File: src/rtl/game_flow_sm.sv
`default_nettype none
// ============================================================================
//  Module      : game_flow_sm
//  Description : Top-level Bomber Man game flow controller. Sequences the
//                main menu, mode select, controls, level banner, gameplay,
//                pause, death delay, game-over and game-won screens for any
//                number of levels and play modes. Drives a screen-select code
//                to the external RGB mux.
//  Revision    : 1.0 - initial parametrised release
// ----------------------------------------------------------------------------
//  Ports
//    clk_i              system clock (single domain)
//    resetN_i           synchronous active-low reset
//    enter_key_i        raw key levels, already synchronous to clk_i
//    up_key_i / down_key_i / pause_key_i
//    one_sec_pulse_i    single-cycle 1 Hz tick
//    timer_ended_i      level timer expired (level)
//    player_died_i      last life lost (level)
//    level_cleared_i    level exit reached (level)
//    screen_sel_o       0 main,1 mode,2 controls,3 banner,4 play,5 pause,
//                       6 game over,7 game won
//    game_on_o          gameplay logic enabled
//    paused_o           high in PAUSE
//    mode_sel_o         selected mode (0 = single player)
//    level_sel_o        current level, 1-based
//    game_over_type_o   0 timeout, 1 lives, 2 multi-player end
//    score_reset_o      single-cycle pulse on leaving the main menu
//    lives_reset_o      single-cycle pulse on returning to the main menu
//    play_menu_music_o  high on the menu screens
// ============================================================================
module game_flow_sm #(
    parameter  int NUM_LEVELS       = 3,
    parameter  int NUM_MODES        = 2,
    parameter  int LEVEL_DSP_SEC    = 3,
    parameter  int GAMEOVER_DLY_SEC = 3,
    localparam int LVL_W            = $clog2(NUM_LEVELS + 1),
    localparam int MODE_W           = (NUM_MODES > 1) ? $clog2(NUM_MODES) : 1,
    localparam int SEC_MAX          = (LEVEL_DSP_SEC > GAMEOVER_DLY_SEC) ?
                                      LEVEL_DSP_SEC : GAMEOVER_DLY_SEC,
    localparam int SEC_W            = $clog2(SEC_MAX + 1)
) (
    input  logic              clk_i,
    input  logic              resetN_i,
    input  logic              enter_key_i,
    input  logic              up_key_i,
    input  logic              down_key_i,
    input  logic              pause_key_i,
    input  logic              one_sec_pulse_i,
    input  logic              timer_ended_i,
    input  logic              player_died_i,
    input  logic              level_cleared_i,
    output logic [3:0]        screen_sel_o,
    output logic              game_on_o,
    output logic              paused_o,
    output logic [MODE_W-1:0] mode_sel_o,
    output logic [LVL_W-1:0]  level_sel_o,
    output logic [1:0]        game_over_type_o,
    output logic              score_reset_o,
    output logic              lives_reset_o,
    output logic              play_menu_music_o
);

    // State encoding
    localparam logic [3:0] c_ST_MAIN      = 4'd0;
    localparam logic [3:0] c_ST_MODE_SEL  = 4'd1;
    localparam logic [3:0] c_ST_CONTROLS  = 4'd2;
    localparam logic [3:0] c_ST_LEVEL_DSP = 4'd3;
    localparam logic [3:0] c_ST_GAMEPLAY  = 4'd4;
    localparam logic [3:0] c_ST_PAUSE     = 4'd5;
    localparam logic [3:0] c_ST_DYING     = 4'd6;
    localparam logic [3:0] c_ST_GAMEOVER  = 4'd7;
    localparam logic [3:0] c_ST_WON       = 4'd8;

    // Game-over reasons
    localparam logic [1:0] c_GO_TIMEOUT = 2'd0;
    localparam logic [1:0] c_GO_LIVES   = 2'd1;
    localparam logic [1:0] c_GO_MULTI   = 2'd2;

    localparam logic [LVL_W-1:0]  c_LEVEL_FIRST = LVL_W'(1);
    localparam logic [LVL_W-1:0]  c_LEVEL_LAST  = LVL_W'(NUM_LEVELS);
    localparam logic [MODE_W-1:0] c_MODE_MAX    = MODE_W'(NUM_MODES - 1);
    localparam logic [SEC_W-1:0]  c_BANNER_SEC  = SEC_W'(LEVEL_DSP_SEC);
    localparam logic [SEC_W-1:0]  c_DYING_SEC   = SEC_W'(GAMEOVER_DLY_SEC);

    logic [3:0]        state_q,       state_d;
    logic [SEC_W-1:0]  sec_cnt_q,     sec_cnt_d;
    logic              game_on_q,     game_on_d;
    logic              paused_q,      paused_d;
    logic [MODE_W-1:0] mode_sel_q,    mode_sel_d;
    logic [LVL_W-1:0]  level_sel_q,   level_sel_d;
    logic [1:0]        over_type_q,   over_type_d;
    logic              score_reset_q, score_reset_d;
    logic              lives_reset_q, lives_reset_d;

    // Previous key levels, bit order {pause, down, up, enter}. Reset to all
    // ones so a key already held during reset cannot produce an edge.
    logic [3:0] key_prev_q;
    logic [3:0] w_keys;
    logic [3:0] w_key_edge;
    logic       w_enter_edge;
    logic       w_up_edge;
    logic       w_down_edge;
    logic       w_pause_edge;
    logic       w_multi;

    assign w_keys       = {pause_key_i, down_key_i, up_key_i, enter_key_i};
    assign w_key_edge   = w_keys & ~key_prev_q;
    assign w_enter_edge = w_key_edge[0];
    assign w_up_edge    = w_key_edge[1];
    assign w_down_edge  = w_key_edge[2];
    assign w_pause_edge = w_key_edge[3];
    assign w_multi      = (mode_sel_q != '0);

    // ------------------------------------------------------------------------
    // State / output register
    // ------------------------------------------------------------------------
    always_ff @(posedge clk_i) begin
        if (!resetN_i) begin
            state_q       <= c_ST_MAIN;
            sec_cnt_q     <= '0;
            game_on_q     <= 1'b0;
            paused_q      <= 1'b0;
            mode_sel_q    <= '0;
            level_sel_q   <= c_LEVEL_FIRST;
            over_type_q   <= c_GO_TIMEOUT;
            score_reset_q <= 1'b0;
            lives_reset_q <= 1'b0;
            key_prev_q    <= 4'b1111;
        end else begin
            state_q       <= state_d;
            sec_cnt_q     <= sec_cnt_d;
            game_on_q     <= game_on_d;
            paused_q      <= paused_d;
            mode_sel_q    <= mode_sel_d;
            level_sel_q   <= level_sel_d;
            over_type_q   <= over_type_d;
            score_reset_q <= score_reset_d;
            lives_reset_q <= lives_reset_d;
            key_prev_q    <= w_keys;
        end
    end

    // ------------------------------------------------------------------------
    // Next-state logic
    // ------------------------------------------------------------------------
    always_comb begin
        state_d       = state_q;
        sec_cnt_d     = sec_cnt_q;
        game_on_d     = game_on_q;
        paused_d      = paused_q;
        mode_sel_d    = mode_sel_q;
        level_sel_d   = level_sel_q;
        over_type_d   = over_type_q;
        score_reset_d = 1'b0;
        lives_reset_d = 1'b0;

        case (state_q)
            c_ST_MAIN: begin
                if (w_enter_edge) begin
                    state_d       = c_ST_MODE_SEL;
                    score_reset_d = 1'b1;
                end
            end

            c_ST_MODE_SEL: begin
                // Opposing edges in the same cycle cancel out.
                if (w_down_edge && !w_up_edge && (mode_sel_q != c_MODE_MAX)) begin
                    mode_sel_d = mode_sel_q + 1'b1;
                end else if (w_up_edge && !w_down_edge && (mode_sel_q != '0)) begin
                    mode_sel_d = mode_sel_q - 1'b1;
                end
                if (w_enter_edge) begin
                    state_d = c_ST_CONTROLS;
                end
            end

            c_ST_CONTROLS: begin
                if (w_enter_edge) begin
                    if (w_multi) begin
                        state_d   = c_ST_GAMEPLAY;
                        game_on_d = 1'b1;
                    end else begin
                        state_d   = c_ST_LEVEL_DSP;
                        sec_cnt_d = c_BANNER_SEC;
                    end
                end
            end

            c_ST_LEVEL_DSP: begin
                // Leaving on the cycle after the count hits zero gives exactly
                // N pulses plus one clock on screen.
                if (sec_cnt_q == '0) begin
                    state_d   = c_ST_GAMEPLAY;
                    game_on_d = 1'b1;
                end else if (one_sec_pulse_i) begin
                    sec_cnt_d = sec_cnt_q - 1'b1;
                end
            end

            c_ST_GAMEPLAY: begin
                if (player_died_i) begin
                    state_d     = c_ST_DYING;
                    sec_cnt_d   = c_DYING_SEC;
                    over_type_d = w_multi ? c_GO_MULTI : c_GO_LIVES;
                end else if (timer_ended_i) begin
                    state_d     = c_ST_DYING;
                    sec_cnt_d   = c_DYING_SEC;
                    over_type_d = w_multi ? c_GO_MULTI : c_GO_TIMEOUT;
                end else if (level_cleared_i && !w_multi) begin
                    game_on_d = 1'b0;
                    if (level_sel_q < c_LEVEL_LAST) begin
                        level_sel_d = level_sel_q + 1'b1;
                        state_d     = c_ST_LEVEL_DSP;
                        sec_cnt_d   = c_BANNER_SEC;
                    end else begin
                        state_d = c_ST_WON;
                    end
                end else if (w_pause_edge) begin
                    state_d   = c_ST_PAUSE;
                    game_on_d = 1'b0;
                    paused_d  = 1'b1;
                end
            end

            c_ST_PAUSE: begin
                // Quitting to the menu takes precedence over resuming.
                if (w_enter_edge) begin
                    state_d       = c_ST_MAIN;
                    lives_reset_d = 1'b1;
                end else if (w_pause_edge) begin
                    state_d   = c_ST_GAMEPLAY;
                    game_on_d = 1'b1;
                    paused_d  = 1'b0;
                end
            end

            c_ST_DYING: begin
                // game_on stays high so the death animation keeps running.
                if (sec_cnt_q == '0) begin
                    state_d   = c_ST_GAMEOVER;
                    game_on_d = 1'b0;
                end else if (one_sec_pulse_i) begin
                    sec_cnt_d = sec_cnt_q - 1'b1;
                end
            end

            c_ST_GAMEOVER, c_ST_WON: begin
                if (w_enter_edge) begin
                    state_d       = c_ST_MAIN;
                    lives_reset_d = 1'b1;
                end
            end

            default: begin
                state_d = c_ST_MAIN;
            end
        endcase

        // Being in, or entering, the main menu re-arms a fresh run.
        if (state_d == c_ST_MAIN) begin
            level_sel_d = c_LEVEL_FIRST;
            mode_sel_d  = '0;
            game_on_d   = 1'b0;
            paused_d    = 1'b0;
        end
    end

    // ------------------------------------------------------------------------
    // Outputs
    // ------------------------------------------------------------------------
    always_comb begin
        screen_sel_o      = 4'd0;
        play_menu_music_o = 1'b0;
        case (state_q)
            c_ST_MAIN:      begin screen_sel_o = 4'd0; play_menu_music_o = 1'b1; end
            c_ST_MODE_SEL:  begin screen_sel_o = 4'd1; play_menu_music_o = 1'b1; end
            c_ST_CONTROLS:  begin screen_sel_o = 4'd2; play_menu_music_o = 1'b1; end
            c_ST_LEVEL_DSP: screen_sel_o = 4'd3;
            c_ST_GAMEPLAY:  screen_sel_o = 4'd4;
            c_ST_PAUSE:     screen_sel_o = 4'd5;
            c_ST_DYING:     screen_sel_o = 4'd4;
            c_ST_GAMEOVER:  screen_sel_o = 4'd6;
            c_ST_WON:       screen_sel_o = 4'd7;
            default:        screen_sel_o = 4'd0;
        endcase

        game_on_o        = game_on_q;
        paused_o         = paused_q;
        mode_sel_o       = mode_sel_q;
        level_sel_o      = level_sel_q;
        game_over_type_o = over_type_q;
        score_reset_o    = score_reset_q;
        lives_reset_o    = lives_reset_q;
    end

endmodule
`default_nettype wire

File: config.mk
export PLATFORM = asap7
export DESIGN_NAME = game_flow_sm
export DESIGN_NICKNAME = d
export VERILOG_FILES = /design/src/rtl/game_flow_sm.sv
export SDC_FILE = /design/constraint.sdc
export NUM_CORES = 1
export LEC_CHECK = 0
export BUFFER_PORTS_ARGS = -buffer_cell BUFx2_ASAP7_75t_R
export CAP_MARGIN = 20
export CORE_AREA = 1.5 1.5 8.1 8.3
export CORNER = TC
export DETAILED_ROUTE_END_ITERATION = 6
export DIE_AREA = 0 0 9.6 9.8
export GPL_ROUTABILITY_DRIVEN = 0
export GPL_TIMING_DRIVEN = 0
export PLACE_DENSITY = 0.63
export SETUP_SLACK_MARGIN = 15.0
export SYNTH_ARGS = -nofsm -noshare
export SYNTH_HDL_FRONTEND = slang
export SYNTH_SLANG_ARGS = --single-unit
File: constraint.sdc
# times in ps, capacitances in fF
create_clock -name clk_i -period 370 [get_ports clk_i]
set_input_delay 74 -clock clk_i [delete_from_list [all_inputs] [get_ports clk_i]]
set_output_delay 74 -clock clk_i [all_outputs]
set_load 1 [all_outputs]
File: asap7_excerpts/config.mk
# Some lines of asap7/config.mk
# A value set with ?= is a default, which the design's own settings replace.
export DONT_USE_CELLS          = *x1p*_ASAP7* *xp*_ASAP7*
export DONT_USE_CELLS          += SDF* ICG*
export MIN_ROUTING_LAYER       ?= M2
export MIN_CLK_ROUTING_LAYER   ?= M4
export MAX_ROUTING_LAYER       ?= M7
File: asap7_excerpts/tech.lef
# Some lines of asap7/lef/asap7_tech_1x_201209.lef
LAYER M2
  TYPE ROUTING ;
  DIRECTION HORIZONTAL ;
  WIDTH 0.018 ;
  PITCH 0.045 0.036 ;
END M2
LAYER M3
  TYPE ROUTING ;
  DIRECTION VERTICAL ;
  PITCH 0.036 ;
  WIDTH 0.018 ;
END M3
LAYER M4
  TYPE ROUTING ;
  DIRECTION HORIZONTAL ;
  PITCH 0.048 ;
  WIDTH 0.024 ;
END M4
LAYER M5
  TYPE ROUTING ;
  DIRECTION VERTICAL ;
  PITCH 0.048 ;
  WIDTH 0.024 ;
END M5
LAYER M6
  TYPE ROUTING ;
  DIRECTION HORIZONTAL ;
  PITCH 0.064 ;
  WIDTH 0.032 ;
END M6
LAYER M7
  TYPE ROUTING ;
  DIRECTION VERTICAL ;
  PITCH 0.064 ;
  WIDTH 0.032 ;
  TYPE ROUTING ;
  DIRECTION VERTICAL ;
END M7
# Some lines of asap7/lef/asap7sc7p5t_28_R_1x_220121a.lef
SITE asap7sc7p5t
  CLASS CORE ;
  SIZE 0.054 BY 0.270 ;
END asap7sc7p5t
File: asap7_excerpts/setRC.tcl
# Some lines of asap7/setRC.tcl
# kohm/um and fF/um, for estimates until the routed wires are extracted.
set_layer_rc -layer M2 -resistance 4.62311E-02 -capacitance 1.84542E-01
set_layer_rc -layer M3 -resistance 3.63251E-02 -capacitance 1.53955E-01
set_layer_rc -layer M4 -resistance 2.03083E-02 -capacitance 1.89434E-01
set_layer_rc -layer M5 -resistance 1.93005E-02 -capacitance 1.71593E-01
set_layer_rc -layer M6 -resistance 1.18619E-02 -capacitance 1.76146E-01
set_layer_rc -layer M7 -resistance 1.25311E-02 -capacitance 1.47030E-01
set_wire_rc -signal -resistance 3.23151E-02 -capacitance 1.73323E-01
set_wire_rc -clock -resistance 5.13971E-02 -capacitance 1.44549E-01
File: asap7_excerpts/cells.lib
/* Parts of the Liberty data used for synthesis and timing (excerpt, values as in the source).
   Cells: for some kinds of gate, the type with the most instances after synthesis of the first run.
   It also covers part of the worst setup path after synthesis of the first run. Delay tables are
   given for some arcs of that path, cut to the rows and columns near its slews and loads. Of an
   arc's conditions, only those that set its delay on the path are kept. Units and nominal
   conditions, the same in each file, are given once. Other cells, attributes and tables are
   omitted. */
/* asap7/lib/NLDM/asap7sc7p5t_INVBUF_RVT_TT_nldm_220122.lib.gz */
library (asap7sc7p5t_INVBUF_RVT_TT_nldm_211120) {
  delay_model : table_lookup;
  capacitive_load_unit (1,ff);
  leakage_power_unit : "1pW";
  time_unit : "1ps";
  voltage_unit : "1V";
  nom_temperature : 25;
  nom_voltage : 0.7;
  operating_conditions (PVT_0P7V_25C) {
    process : 1;
    temperature : 25;
    voltage : 0.7;
  }
  cell (INVx1_ASAP7_75t_R) {
    area : 0.04374;
    leakage_power () {
      value : 51.1588;
    }
    pin (Y) {
      direction : output;
      function : "!A";
      max_capacitance : 46.08;
    }
    pin (A) {
      direction : input;
      capacitance : 0.619928;
      rise_capacitance : 0.619928;
      fall_capacitance : 0.619647;
    }
  }
}
/* asap7/lib/NLDM/asap7sc7p5t_OA_RVT_TT_nldm_211120.lib.gz */
library (asap7sc7p5t_OA_RVT_TT_nldm_211120) {
  lu_table_template (delay_template_7x7_x1) {
    variable_1 : input_net_transition;
    variable_2 : total_output_net_capacitance;
  }
  cell (OA211x2_ASAP7_75t_R) {
    area : 0.11664;
    leakage_power () {
      value : 158.446;
    }
    pin (Y) {
      direction : output;
      function : "(A1 * B * C) + (A2 * B * C)";
      max_capacitance : 92.16;
      timing () {
        related_pin : "C";
        timing_sense : positive_unate;
        timing_type : combinational;
        when : "(A1 * A2 * B)";
        cell_fall (delay_template_7x7_x1) {
          index_1 ("10, 20, 40");
          index_2 ("1.44, 2.88");
          values ( \
            "38.6479, 42.7264", \
            "42.104, 46.1781", \
            "49.774, 53.8421" \
          );
        }
      }
    }
    pin (A1) {
      direction : input;
      capacitance : 0.488092;
      rise_capacitance : 0.483123;
      fall_capacitance : 0.488092;
    }
    pin (A2) {
      direction : input;
      capacitance : 0.516908;
      rise_capacitance : 0.516651;
      fall_capacitance : 0.516908;
    }
    pin (B) {
      direction : input;
      capacitance : 0.393812;
      rise_capacitance : 0.393812;
      fall_capacitance : 0.387549;
    }
    pin (C) {
      direction : input;
      capacitance : 0.404454;
      rise_capacitance : 0.404454;
      fall_capacitance : 0.395856;
    }
  }
}
/* asap7/lib/NLDM/asap7sc7p5t_SEQ_RVT_TT_nldm_220123.lib */
library (asap7sc7p5t_SEQ_RVT_TT_nldm_220123) {
  lu_table_template (delay_template_7x7) {
    variable_1 : input_net_transition;
    variable_2 : total_output_net_capacitance;
  }
  cell (DFFHQNx1_ASAP7_75t_R) {
    area : 0.2916;
    leakage_power () {
      value : 229.737;
    }
    pin (QN) {
      direction : output;
      function : "IQN";
      max_capacitance : 46.08;
      timing () {
        related_pin : "CLK";
        timing_sense : non_unate;
        timing_type : rising_edge;
        cell_fall (delay_template_7x7) {
          index_1 ("5, 10");
          index_2 ("2.88, 5.76, 11.52");
          values ( \
            "58.9449, 71.3712, 92.0028", \
            "60.6831, 73.1098, 93.7363" \
          );
        }
      }
    }
    pin (CLK) {
      direction : input;
      capacitance : 0.474736;
      rise_capacitance : 0.474467;
      fall_capacitance : 0.474736;
    }
    pin (D) {
      direction : input;
      capacitance : 0.558822;
      rise_capacitance : 0.558822;
      fall_capacitance : 0.555706;
    }
    ff (IQN,IQNN) {
      clocked_on : "CLK";
      next_state : "!D";
    }
  }
}
/* asap7/lib/NLDM/asap7sc7p5t_SIMPLE_RVT_TT_nldm_211120.lib.gz */
library (asap7sc7p5t_SIMPLE_RVT_TT_nldm_211120) {
  lu_table_template (delay_template_7x7_x1) {
    variable_1 : input_net_transition;
    variable_2 : total_output_net_capacitance;
  }
  cell (AND2x2_ASAP7_75t_R) {
    area : 0.08748;
    leakage_power () {
      value : 149.786;
    }
    pin (Y) {
      direction : output;
      function : "(A * B)";
      max_capacitance : 92.16;
    }
    pin (A) {
      direction : input;
      capacitance : 0.483326;
      rise_capacitance : 0.483326;
      fall_capacitance : 0.470103;
    }
    pin (B) {
      direction : input;
      capacitance : 0.526322;
      rise_capacitance : 0.526025;
      fall_capacitance : 0.526322;
    }
  }
  cell (AND3x2_ASAP7_75t_R) {
    area : 0.10206;
    pin (Y) {
      direction : output;
      function : "(A * B * C)";
      max_capacitance : 92.16;
      timing () {
        related_pin : "C";
        timing_sense : positive_unate;
        timing_type : combinational;
        cell_fall (delay_template_7x7_x1) {
          index_1 ("10, 20");
          index_2 ("1.44, 2.88, 5.76");
          values ( \
            "19.4887, 22.4499, 27.6048", \
            "23.2296, 26.1804, 31.3764" \
          );
        }
      }
    }
    pin (A) {
      direction : input;
      capacitance : 0.590458;
      rise_capacitance : 0.589166;
      fall_capacitance : 0.590458;
    }
    pin (B) {
      direction : input;
      capacitance : 0.550805;
      rise_capacitance : 0.550805;
      fall_capacitance : 0.539369;
    }
    pin (C) {
      direction : input;
      capacitance : 0.584114;
      rise_capacitance : 0.584114;
      fall_capacitance : 0.571866;
    }
  }
  cell (NAND2x1_ASAP7_75t_R) {
    area : 0.08748;
    leakage_power () {
      value : 91.2355;
    }
    pin (Y) {
      direction : output;
      function : "(!A) + (!B)";
      max_capacitance : 46.08;
    }
    pin (A) {
      direction : input;
      capacitance : 0.990183;
      rise_capacitance : 0.990183;
      fall_capacitance : 0.953971;
    }
    pin (B) {
      direction : input;
      capacitance : 0.990331;
      rise_capacitance : 0.988843;
      fall_capacitance : 0.990331;
    }
  }
  cell (OR4x1_ASAP7_75t_R) {
    area : 0.10206;
    pin (Y) {
      direction : output;
      function : "(A) + (B) + (C) + (D)";
      max_capacitance : 46.08;
      timing () {
        related_pin : "D";
        timing_sense : positive_unate;
        timing_type : combinational;
        cell_fall (delay_template_7x7_x1) {
          index_1 ("5, 10, 20");
          index_2 ("1.44, 2.88, 5.76");
          values ( \
            "40.7448, 47.3437, 58.3922", \
            "41.7428, 48.3407, 59.393", \
            "43.6281, 50.2253, 61.2706" \
          );
        }
      }
    }
    pin (A) {
      direction : input;
      capacitance : 0.596175;
      rise_capacitance : 0.596175;
      fall_capacitance : 0.592498;
    }
    pin (B) {
      direction : input;
      capacitance : 0.551855;
      rise_capacitance : 0.541074;
      fall_capacitance : 0.551855;
    }
    pin (C) {
      direction : input;
      capacitance : 0.547777;
      rise_capacitance : 0.537029;
      fall_capacitance : 0.547777;
    }
    pin (D) {
      direction : input;
      capacitance : 0.567232;
      rise_capacitance : 0.554792;
      fall_capacitance : 0.567232;
    }
  }
}
### The excerpt's cells in the synthesized netlist of the first run

Cells by type:

| cell type | count | area of all instances (um2) |
|---|---|---|
| NAND2x1 | 21 | 1.837 |
| DFFHQNx1 | 19 | 5.540 |
| INVx1 | 19 | 0.831 |
| AND2x2 | 13 | 1.137 |
| OA211x2 | 9 | 1.050 |
| OR4x1 | 7 | 0.714 |
| AND3x2 | 1 | 0.102 |
| other types (23) | 76 | 7.407 |
| total | 165 | 18.619 |

### Cell delays on the worst setup path before layout of the first run

Ideal clock, no wire load.

| launch | value |
|---|---|
| path type | flip-flop to flip-flop |
| launch clock arrival | 0.0 ps |

Arc by arc:

| cell type | pins | edges | input transition (ps) | load capacitance (fF) | cell delay (ps) |
|---|---|---|---|---|---|
| DFFHQNx1 | CLK->QN | rise->fall | 0.0 | 4.10 | 62.5 |
| AND2x4 | B->Y | fall->fall | 42.7 | 3.55 | 31.2 |
| AND3x2 | C->Y | fall->fall | 11.8 | 4.92 | 26.8 |
| OA211x2 | C->Y | fall->fall | 20.2 | 0.55 | 39.7 |
| OR4x1 | C->Y | fall->fall | 12.5 | 1.09 | 39.6 |
| OR4x1 | D->Y | fall->fall | 16.7 | 2.97 | 50.0 |
| OA211x2 | C->Y | fall->fall | 29.3 | 0.56 | 43.2 |

| at the end point | value |
|---|---|
| arrival | 292.9 ps |
| required time | 363.2 ps |
| slack | 70.3 ps |

==> impl_metrics.json, run 1 <==
{
  "cpPeakStageDelay_ps": 79,
  "slew_headroom_pct": 81.42,
  "drc_errors": 0,
  "coreArea_um2": 42.69,
  "drv_slew": 0,
  "tightest_slew_ps": 59.46,
  "portBuffers": 21,
  "cts_buffers": 3,
  "synth-seq-cells": 19,
  "switching_share_pct": 26.86,
  "hold_viol_final": 0,
  "drt_wl_total_um": 410,
  "min_path_type": "in -> reg",
  "dp_hpwl_um": 318.8,
  "power.share.clock_pct": 27.5,
  "synthArstFlopShare_pct": 0,
  "setup_tns_ps": 0,
  "wirelength_m2_um": 152,
  "fmax_ghz": 2.975,
  "cp.required_ps": 296,
  "post-cts-setup-buffers": 0,
  "overflow": 0,
  "hold_buffers": 0,
  "crit_type": "reg -> out",
  "syn_area_um2": 18.62,
  "m3_length_um": 213,
  "num-nets-final": 201,
  "setup_viol": 0,
  "clock-root-buffer": "BUFx2",
  "period_share_pct": 90.84,
  "grt_pass1_wl_um": 643,
  "p_leak_nw": 22.08,
  "power.internal_uw": 79.89,
  "drive_gt1_share_pct": 35.79,
  "cp-start-kind": "flop",
  "finalCriticalPeriod_ps": 336.1,
  "place_ws_ps": 30.54,
  "timing.hold.ws_ps": 41.66,
  "path_buf_inv": 2,
  "fin_skew_ps": 3.477,
  "die-area_um2": 94.08,
  "critPathCaptureType": "output port",
  "dr_wl_m4_um": 30,
  "start_util_pct": 43.61,
  "slowest_stage": "DFFHQNx1",
  "die_w_um": 9.600,
  "final.setup.worst_slack_ps": 33.88,
  "ir_drop_uv": 981.0,
  "clk_path_buf_depth": 2,
  "seq_area_frac_synth_pct": 29.76,
  "status": "complete, no violations",
  "worstPathMaxFanout": 10,
  "syn_area_per_cell_um2": 0.1128,
  "io_pins": 24,
  "crit_top_cell": "BUFx2",
  "cts_tree": "done",
  "die_h_um": 9.800,
  "max_cap_viol_count": 0,
  "gr-usage-all-layers_pct": 5.234,
  "synth_fp_nets": 175,
  "ys_types": 30,
  "yosysWarningCount": 1,
  "cts.sinks": 19,
  "vias": 1550,
  "h-tree-depth": 1,
  "clkLatencyLatePin_ps": 46,
  "critical_path.cell_chain": "BUFx2 > AND4x1 > AO21x1 > BUFx2",
  "p_seq_share_pct": 57.1,
  "area_growth_pct": 17.30,
  "path_clk_slew_ps": 34,
  "powerDensity_nw_per_um2": 5002,
  "routedWlPerCell_um": 1.723,
  "grt_pass1_vias": 1439,
  "drt_iter0_markers": 68,
  "path_delay_family": "flip-flops",
  "cts_resized": 0,
  "comb_power_share_pct": 15.3,
  "drt-vias-per-instance": 6.513,
  "switchingPower_uw": 29.35,
  "rsz0062_at_grt": "no",
  "rows": 24,
  "grt_max_degree": 11,
  "diodes": 0,
  "dr.pass1.iters": 3,
  "synth_top_flop_cell": "DFFHQNx1",
  "ant_nets": 0,
  "crit_arrival_ps": 262,
  "synth_cells": 165
}
[layout make-up]
class                      count  area, um2
sequential                    19      5.540
inverter                      21     0.9769
timing repair buffer          21      1.531
multi-input combinational    114      11.24
clock buffer                   4     0.2916
tie                            1    0.04374
buffer                        10     0.8165
fill                         251      20.85
tap                           48      1.400
[state kept, by name, summed over array words and instances, names as in the netlist]
name,cells
key_prev_q,4
state_q,4
game_over_type_o,2
level_sel_o,2
sec_cnt_q,2
game_on_o,1
lives_reset_o,1
mode_sel_o,1
paused_o,1
score_reset_o,1
[worst register-to-register path, stage delays in order (launching register included)]
cell	delay, ps
DFFHQNx1	77
AND2x4	35
AND3x2	31
OA211x2	43
OR4x1	42
OR4x1	57
OA211x2	50
[synth_stat cells (3+ instances only)]
cell	instances	area share, %
AND3x1	10	4.7
OA211x2	9	5.6
AND4x1	8	4.4
OR3x1	9	4.2
OR4x1	7	3.8
BUFx2	8	3.1
DFFHQNx1	19	30
AND5x1	5	3.1
OA21x2	3	1.6
NOR2x1	3	1.4
INVx1	19	4.5
AND2x2	13	6.1
AO21x1	9	4.2
OAI21x1	3	1.9
OR2x2	3	1.4
NAND2x1	21	9.9
[placed cells by master (no fill, tap or decap), types with 3 or more instances in the layout]
cell,instances
AND2x2,13
AND3x1,10
AND4x1,8
AND5x1,5
AO21x1,9
BUFx2,33
DFFHQNx1,19
INVx1,19
NAND2x1,21
NOR2x1,3
OA211x2,9
OA21x2,3
OAI21x1,3
OR2x2,3
OR3x1,9
OR4x1,7
[worst paths after layout]
path,start,endpoint,slack [ps],depth (start not counted)
min,up_key_i,key_prev_q[1]$_SDFF_PN1_,42,3
max reg2reg,state_q[0]$_SDFF_PN0_,paused_o$_SDFFE_PP0P_,38,6
min reg2reg,game_on_o$_SDFFE_PP0P_,game_on_o$_SDFFE_PP0P_,66,2
max,state_q[0]$_SDFF_PN0_,screen_sel_o[1],34,4
[per-layer routing]
metal | share of wire (%) | vias up | global-route usage, %
M2 | 37 | 801 | 11.44
M7 | 0 | - | 0
M3 | 52 | 94 | 10.97
M4 | 7.3 | 28 | 1.244
M6 | 0 | 0 | 0
M1 | - | 627 | -
M5 | 3.4 | 0 | 1.496
[power groups by stage]
| stage | clock (mW) | combinational, mW | sequential (mW) |
|---|---|---|---|
| 4_1_cts | 0.0310 | 0.0167 | 0.0624 |
| 2_1_floorplan | 0 | 0.0124 | 0.0650 |
| 3_5_place_dp | 0 | 0.0167 | 0.0651 |
| 5_1_grt | 0.0324 | 0.0175 | 0.0624 |
| 6_report | 0.0301 | 0.0168 | 0.0624 |
| 3_3_place_gp | 0 | 0.0165 | 0.0651 |
[kinds of logic after synthesis]
logic type      count (synthesis)  share of synthesized area (%)
compound gates                 31                          18.48
xor+xnor                        1                         0.8614
buf+inv                        31                          9.632
flops                          19                          29.76
other cells                     1                         0.2349
simple gates                   82                          41.03
[stage by stage]
stage	instance area [um2]	util (%)	power, mW	cells
after floorplan	18.62	-	0.07736	165
after global placement	21.55	50.48	0.08161	234
after detailed placement	21.55	50.48	0.08176	234
after CTS	21.84	51.16	0.1101	238
after global routing	21.84	51.16	0.1124	238
final	21.84	51.16	0.1093	238
Note: power is estimated with default switching activity, not from simulation.
==> run 2: changes to the inputs <==
BUFFER_PORTS_ARGS = -buffer_cell BUFx4_ASAP7_75t_R   (was -buffer_cell BUFx2_ASAP7_75t_R)
GPL_ROUTABILITY_DRIVEN = 1   (was 0)
==> run 2 against run 1 <==
Sequential power about the same; non-clock buffer count unchanged; fmax down 2.5%; power up 1.4%.
==> impl_metrics.json, run 2 (synthesis results as in run 1) <==
{
  "p_leak_nw": 23.75,
  "start_util_pct": 43.61,
  "grt_max_degree": 11,
  "post-cts-setup-buffers": 0,
  "finalCoreUtilization_pct": 52.60,
  "crit_arrival_ps": 271,
  "diodes": 0,
  "path_delay_family": "flip-flops",
  "r2r_cells": 6,
  "dr.pass1.iters": 4,
  "clkLatencyLatePin_ps": 46,
  "vias": 1569,
  "mostFrequentLayoutCells": "NAND2x1 (21), BUFx4 (21), INVx1 (19), DFFHQNx1 (19), AND2x2 (13)",
  "crit_type": "reg -> out",
  "path_buf_inv": 2,
  "drv_slew": 0,
  "powerDensity_nw_per_um2": 4934,
  "grt_pass1_vias": 1498,
  "drt_iter0_markers": 36,
  "cpPeakStageDelay_ps": 80,
  "gr-usage-all-layers_pct": 5.660,
  "cts_resized": 0,
  "die_h_um": 9.800,
  "drt_wl_total_um": 421,
  "drc_errors": 0,
  "period_share_pct": 93.15,
  "critical_path.cell_chain": "BUFx2 > AND4x1 > AO21x1 > BUFx4",
  "clk_path_buf_depth": 2,
  "path_clk_slew_ps": 34,
  "m3_length_um": 221,
  "cp.required_ps": 296,
  "cts_tree": "done",
  "cts.sinks": 19,
  "drt-vias-per-instance": 6.592,
  "worstPathMaxFanout": 10,
  "grt_use_m4_pct": 1.111,
  "dr_wl_m4_um": 31,
  "use_m2_pct": 12.15,
  "overflow": 0,
  "busiest_layer": "M2",
  "grt_use_m3_pct": 12.14,
  "finalCriticalPeriod_ps": 344.7,
  "die-area_um2": 94.08,
  "slowest_stage": "DFFHQNx1",
  "clock-root-buffer": "BUFx2",
  "grt_pass1_wl_um": 687,
  "area_growth_pct": 20.59,
  "final.fill_count": 272,
  "max_cap_viol_count": 0,
  "rsz0062_at_grt": "no",
  "die_w_um": 9.600,
  "portBuffers": 21,
  "tightest_slew_ps": 60.69,
  "slew_headroom_pct": 81.03,
  "top_regs": "key_prev_q: 4 flops, state_q: 4 flops",
  "wirelength_m2_um": 154,
  "drive_gt1_share_pct": 35.79,
  "coreArea_um2": 42.69,
  "setup_viol": 0,
  "final.setup.worst_slack_ps": 25.35,
  "routedWlPerCell_um": 1.769,
  "cts_buffers": 3,
  "ant_nets": 0,
  "io_pins": 24,
  "fin_skew_ps": 3.231,
  "ir_drop_uv": 971.9,
  "whs_path_depth": 3,
  "hold_viol_final": 0,
  "num-nets-final": 201,
  "setup_tns_ps": 0,
  "cp-start-kind": "flop",
  "path_depth": 4,
  "dp_hpwl_um": 334.6,
  "min_path_type": "in -> reg",
  "place_ws_ps": 24.47,
  "critPathCaptureType": "output port",
  "status": "complete, no violations",
  "rows": 24,
  "h-tree-depth": 1,
  "hold_buffers": 0,
  "fmax_ghz": 2.901,
  "place_congestion": 0.4920
}
run 2: changes by cell type in the layout (fill, tap and decap cells not counted):
cell	before	now
BUFx2	33	12
BUFx4	0	21
run 2: metal layers:
layer / share of wire [%] / vias up
M7: 0 / -
M6: 0 / 0
M5: 3.1 / 0
M4: 7.4 / 29
M3: 52 / 110
M2: 37 / 803
M1: - / 627
run 2: final timing paths:
kind | startpoint | to | slack, ps
max | state_q[0]$_SDFF_PN0_ | screen_sel_o[1] | 25
min | down_key_i | key_prev_q[2]$_SDFF_PN1_ | 48
max reg2reg | state_q[0]$_SDFF_PN0_ | paused_o$_SDFFE_PP0P_ | 34
min reg2reg | game_on_o$_SDFFE_PP0P_ | game_on_o$_SDFFE_PP0P_ | 66
run 2: cell type report:
type | instances | area (um2) | area share [%]
tie | 1 | 0.04374 | 0.1948
sequential | 19 | 5.540 | 24.68
tap | 48 | 1.400 | 6.234
buffer | 10 | 0.8165 | 3.636
multi-input combinational | 114 | 11.24 | 50.07
inverter | 21 | 0.9769 | 4.351
clock buffer | 4 | 0.2916 | 1.299
timing repair buffer | 21 | 2.143 | 9.545
run 2: worst reg2reg max path: cells and delay by family, from the launching register on:
kind	cells	stage delay [ps]
AOI/OAI and AO/OA	2	93
DFF	1	79
and+or+nand+nor	4	166
run 2: per-stage QoR:
stage	cells	power (mW)	hold slack (ps)	cell area, um2
5_1_grt	238	0.1140	45.10	22.45
3_5_place_dp	234	0.08287	66.79	22.16
3_3_place_gp	234	0.08271	66.10	22.16
6_report	238	0.1108	48.01	22.45
2_1_floorplan	165	0.07736	64.40	18.62
4_1_cts	238	0.1115	46.57	22.45
run 2: power by group:
| group | internal, mW | switching [mW] | leakage [nW] |
|---|---|---|---|
| sequential | 0.0614 | 0.00108 | 4.18 |
| clock | 0.0111 | 0.0194 | 0.273 |
| combinational | 0.00857 | 0.00931 | 19.3 |
==> run 3: changes to the inputs <==
CORE_AREA = 1.5 1.5 7.4 7.6   (was 1.5 1.5 8.1 8.3)
DIE_AREA = 0 0 8.9 9.1   (was 0 0 9.6 9.8)
GPL_TIMING_DRIVEN = unset   (was 0)
PLACE_DENSITY = 0.76   (was 0.63)
==> run 3 against run 2 <==
Routed wire length decreased by 5.7%; sequential power about the same; count of clock-buffer cells in the layout unchanged; hold slack got worse by 0.051 ps; non-clock buffer count decreased by 5; sequential share of layout area increased by 0.44 points; critical path type unchanged; largest power group unchanged.
==> impl_metrics.json, run 3 (synthesis results as in run 1) <==
{
  "io_pins": 24,
  "drv_slew": 0,
  "drt_wl_total_um": 397,
  "fin_skew_ps": 3.855,
  "ant_nets": 0,
  "clkLatencyLatePin_ps": 47,
  "vias": 1527,
  "cts_tree": "done",
  "portBuffers": 22,
  "path_delay_family": "buffers and inverters",
  "setup_tns_ps": 0,
  "fmax_ghz": 2.977,
  "cts_resized": 0,
  "rows": 22,
  "post-cts-setup-buffers": 0,
  "final_cell_area_um2": 22.12,
  "powerDensity_nw_per_um2": 5375,
  "placed_area_um2": 21.68,
  "period_share_pct": 90.77,
  "grt_max_degree": 20,
  "timing.hold.ws_ps": 47.96,
  "drc_errors": 0,
  "num-nets-final": 196,
  "mostFrequentLayoutCells": "BUFx4 (22), NAND2x1 (21), INVx1 (19)",
  "tightest_slew_ps": 62.94,
  "hold_buffers": 0,
  "die_h_um": 9.100,
  "rsz0062_at_grt": "no",
  "h-tree-depth": 1,
  "final_cells": 229,
  "grt_pass1_vias": 1436,
  "dr.pass1.iters": 3,
  "cp-start-kind": "flop",
  "path_buf_inv": 3,
  "cts_buffers": 3,
  "final.fill_count": 179,
  "hold_viol_final": 0,
  "place.detailed.instances": 225,
  "ir_drop_uv": 3256,
  "finalCriticalPeriod_ps": 335.9,
  "drt_iter0_markers": 81,
  "die_w_um": 8.900,
  "cp.required_ps": 296,
  "top_regs": "key_prev_q: 4 flops, state_q: 4 flops",
  "crit_type": "reg -> out",
  "area_growth_pct": 18.79,
  "crit_arrival_ps": 262,
  "worstPathMaxFanout": 11,
  "gr-usage-all-layers_pct": 6.318,
  "dp_hpwl_um": 309.2,
  "drt-vias-per-instance": 6.668,
  "start_util_pct": 53.25,
  "die-area_um2": 80.99,
  "drive_gt1_share_pct": 34.59,
  "cpPeakStageDelay_ps": 61,
  "critical_path.cell_chain": "BUFx3 > INVx1 > AND4x1 > AO21x1 > BUFx4",
  "total_power_uw": 118.9,
  "diodes": 0,
  "grt_pass1_wl_um": 649,
  "max_cap_viol_count": 0,
  "clock-root-buffer": "BUFx2",
  "clk_path_buf_depth": 2,
  "place_congestion": 0.5297,
  "setup_viol": 0,
  "critPathCaptureType": "output port",
  "overflow": 0,
  "slowest_stage": "DFFHQNx1",
  "p_leak_nw": 23.40,
  "slew_headroom_pct": 80.33,
  "cts.sinks": 19,
  "path_clk_slew_ps": 34,
  "min_path_type": "in -> reg",
  "status": "complete, no violations",
  "layout_commonest_cell": "BUFx4",
  "routedWlPerCell_um": 1.734,
  "coreArea_um2": 34.96
}
-- run 3: final timing paths --
| check | startpoint | to | slack (ps) | cells after the start |
|---|---|---|---|---|
| worst max-delay path | state_q[3]$_SDFF_PN0_ | screen_sel_o[1] | 34 | 5 |
| worst min-delay path | up_key_i | key_prev_q[1]$_SDFF_PN1_ | 48 | 3 |
| worst max register to register | state_q[1]$_SDFF_PN0_ | paused_o$_SDFFE_PP0P_ | 55 | 6 |
| worst min register to register | game_on_o$_SDFFE_PP0P_ | game_on_o$_SDFFE_PP0P_ | 66 | 2 |
-- run 3: worst min-delay path, stage by stage --
cell	delay, ps
BUFx4	22
INVx1	9
NAND2x1	8
-- run 3: through the flow --
stage	setup slack (ps)	utilization [%]
after global placement	41.84	62.01
after floorplan	70.28	-
final	34.14	63.26
after detailed placement	37.63	62.01
after CTS	24.07	63.22
after global routing	21.80	63.26
-- run 3: area by class of cell --
cell class	count	area [um2]	area share (%)
multi-input combinational	114	11.24	50.82
sequential	19	5.555	25.12
timing repair buffer	26	2.595	11.73
tap	44	1.283	5.801
inverter	21	0.9769	4.417
clock buffer	4	0.4228	1.912
tie	1	0.04374	0.1978
-- run 3: per-layer routing --
metal	vias to the layer above	wire length, um	track usage (%)
M2	759	137	13.13
M3	125	203	13.31
M1	617	-	-
M7	-	0	0
M5	0	16	2.270
M6	0	0	0
M4	26	39	1.886
-- run 3: where the power goes --
group          switching, mW  internal [mW]
combinational        0.00898        0.00838
clock                 0.0194         0.0197
sequential           0.00103         0.0614
total                 0.0294         0.0894
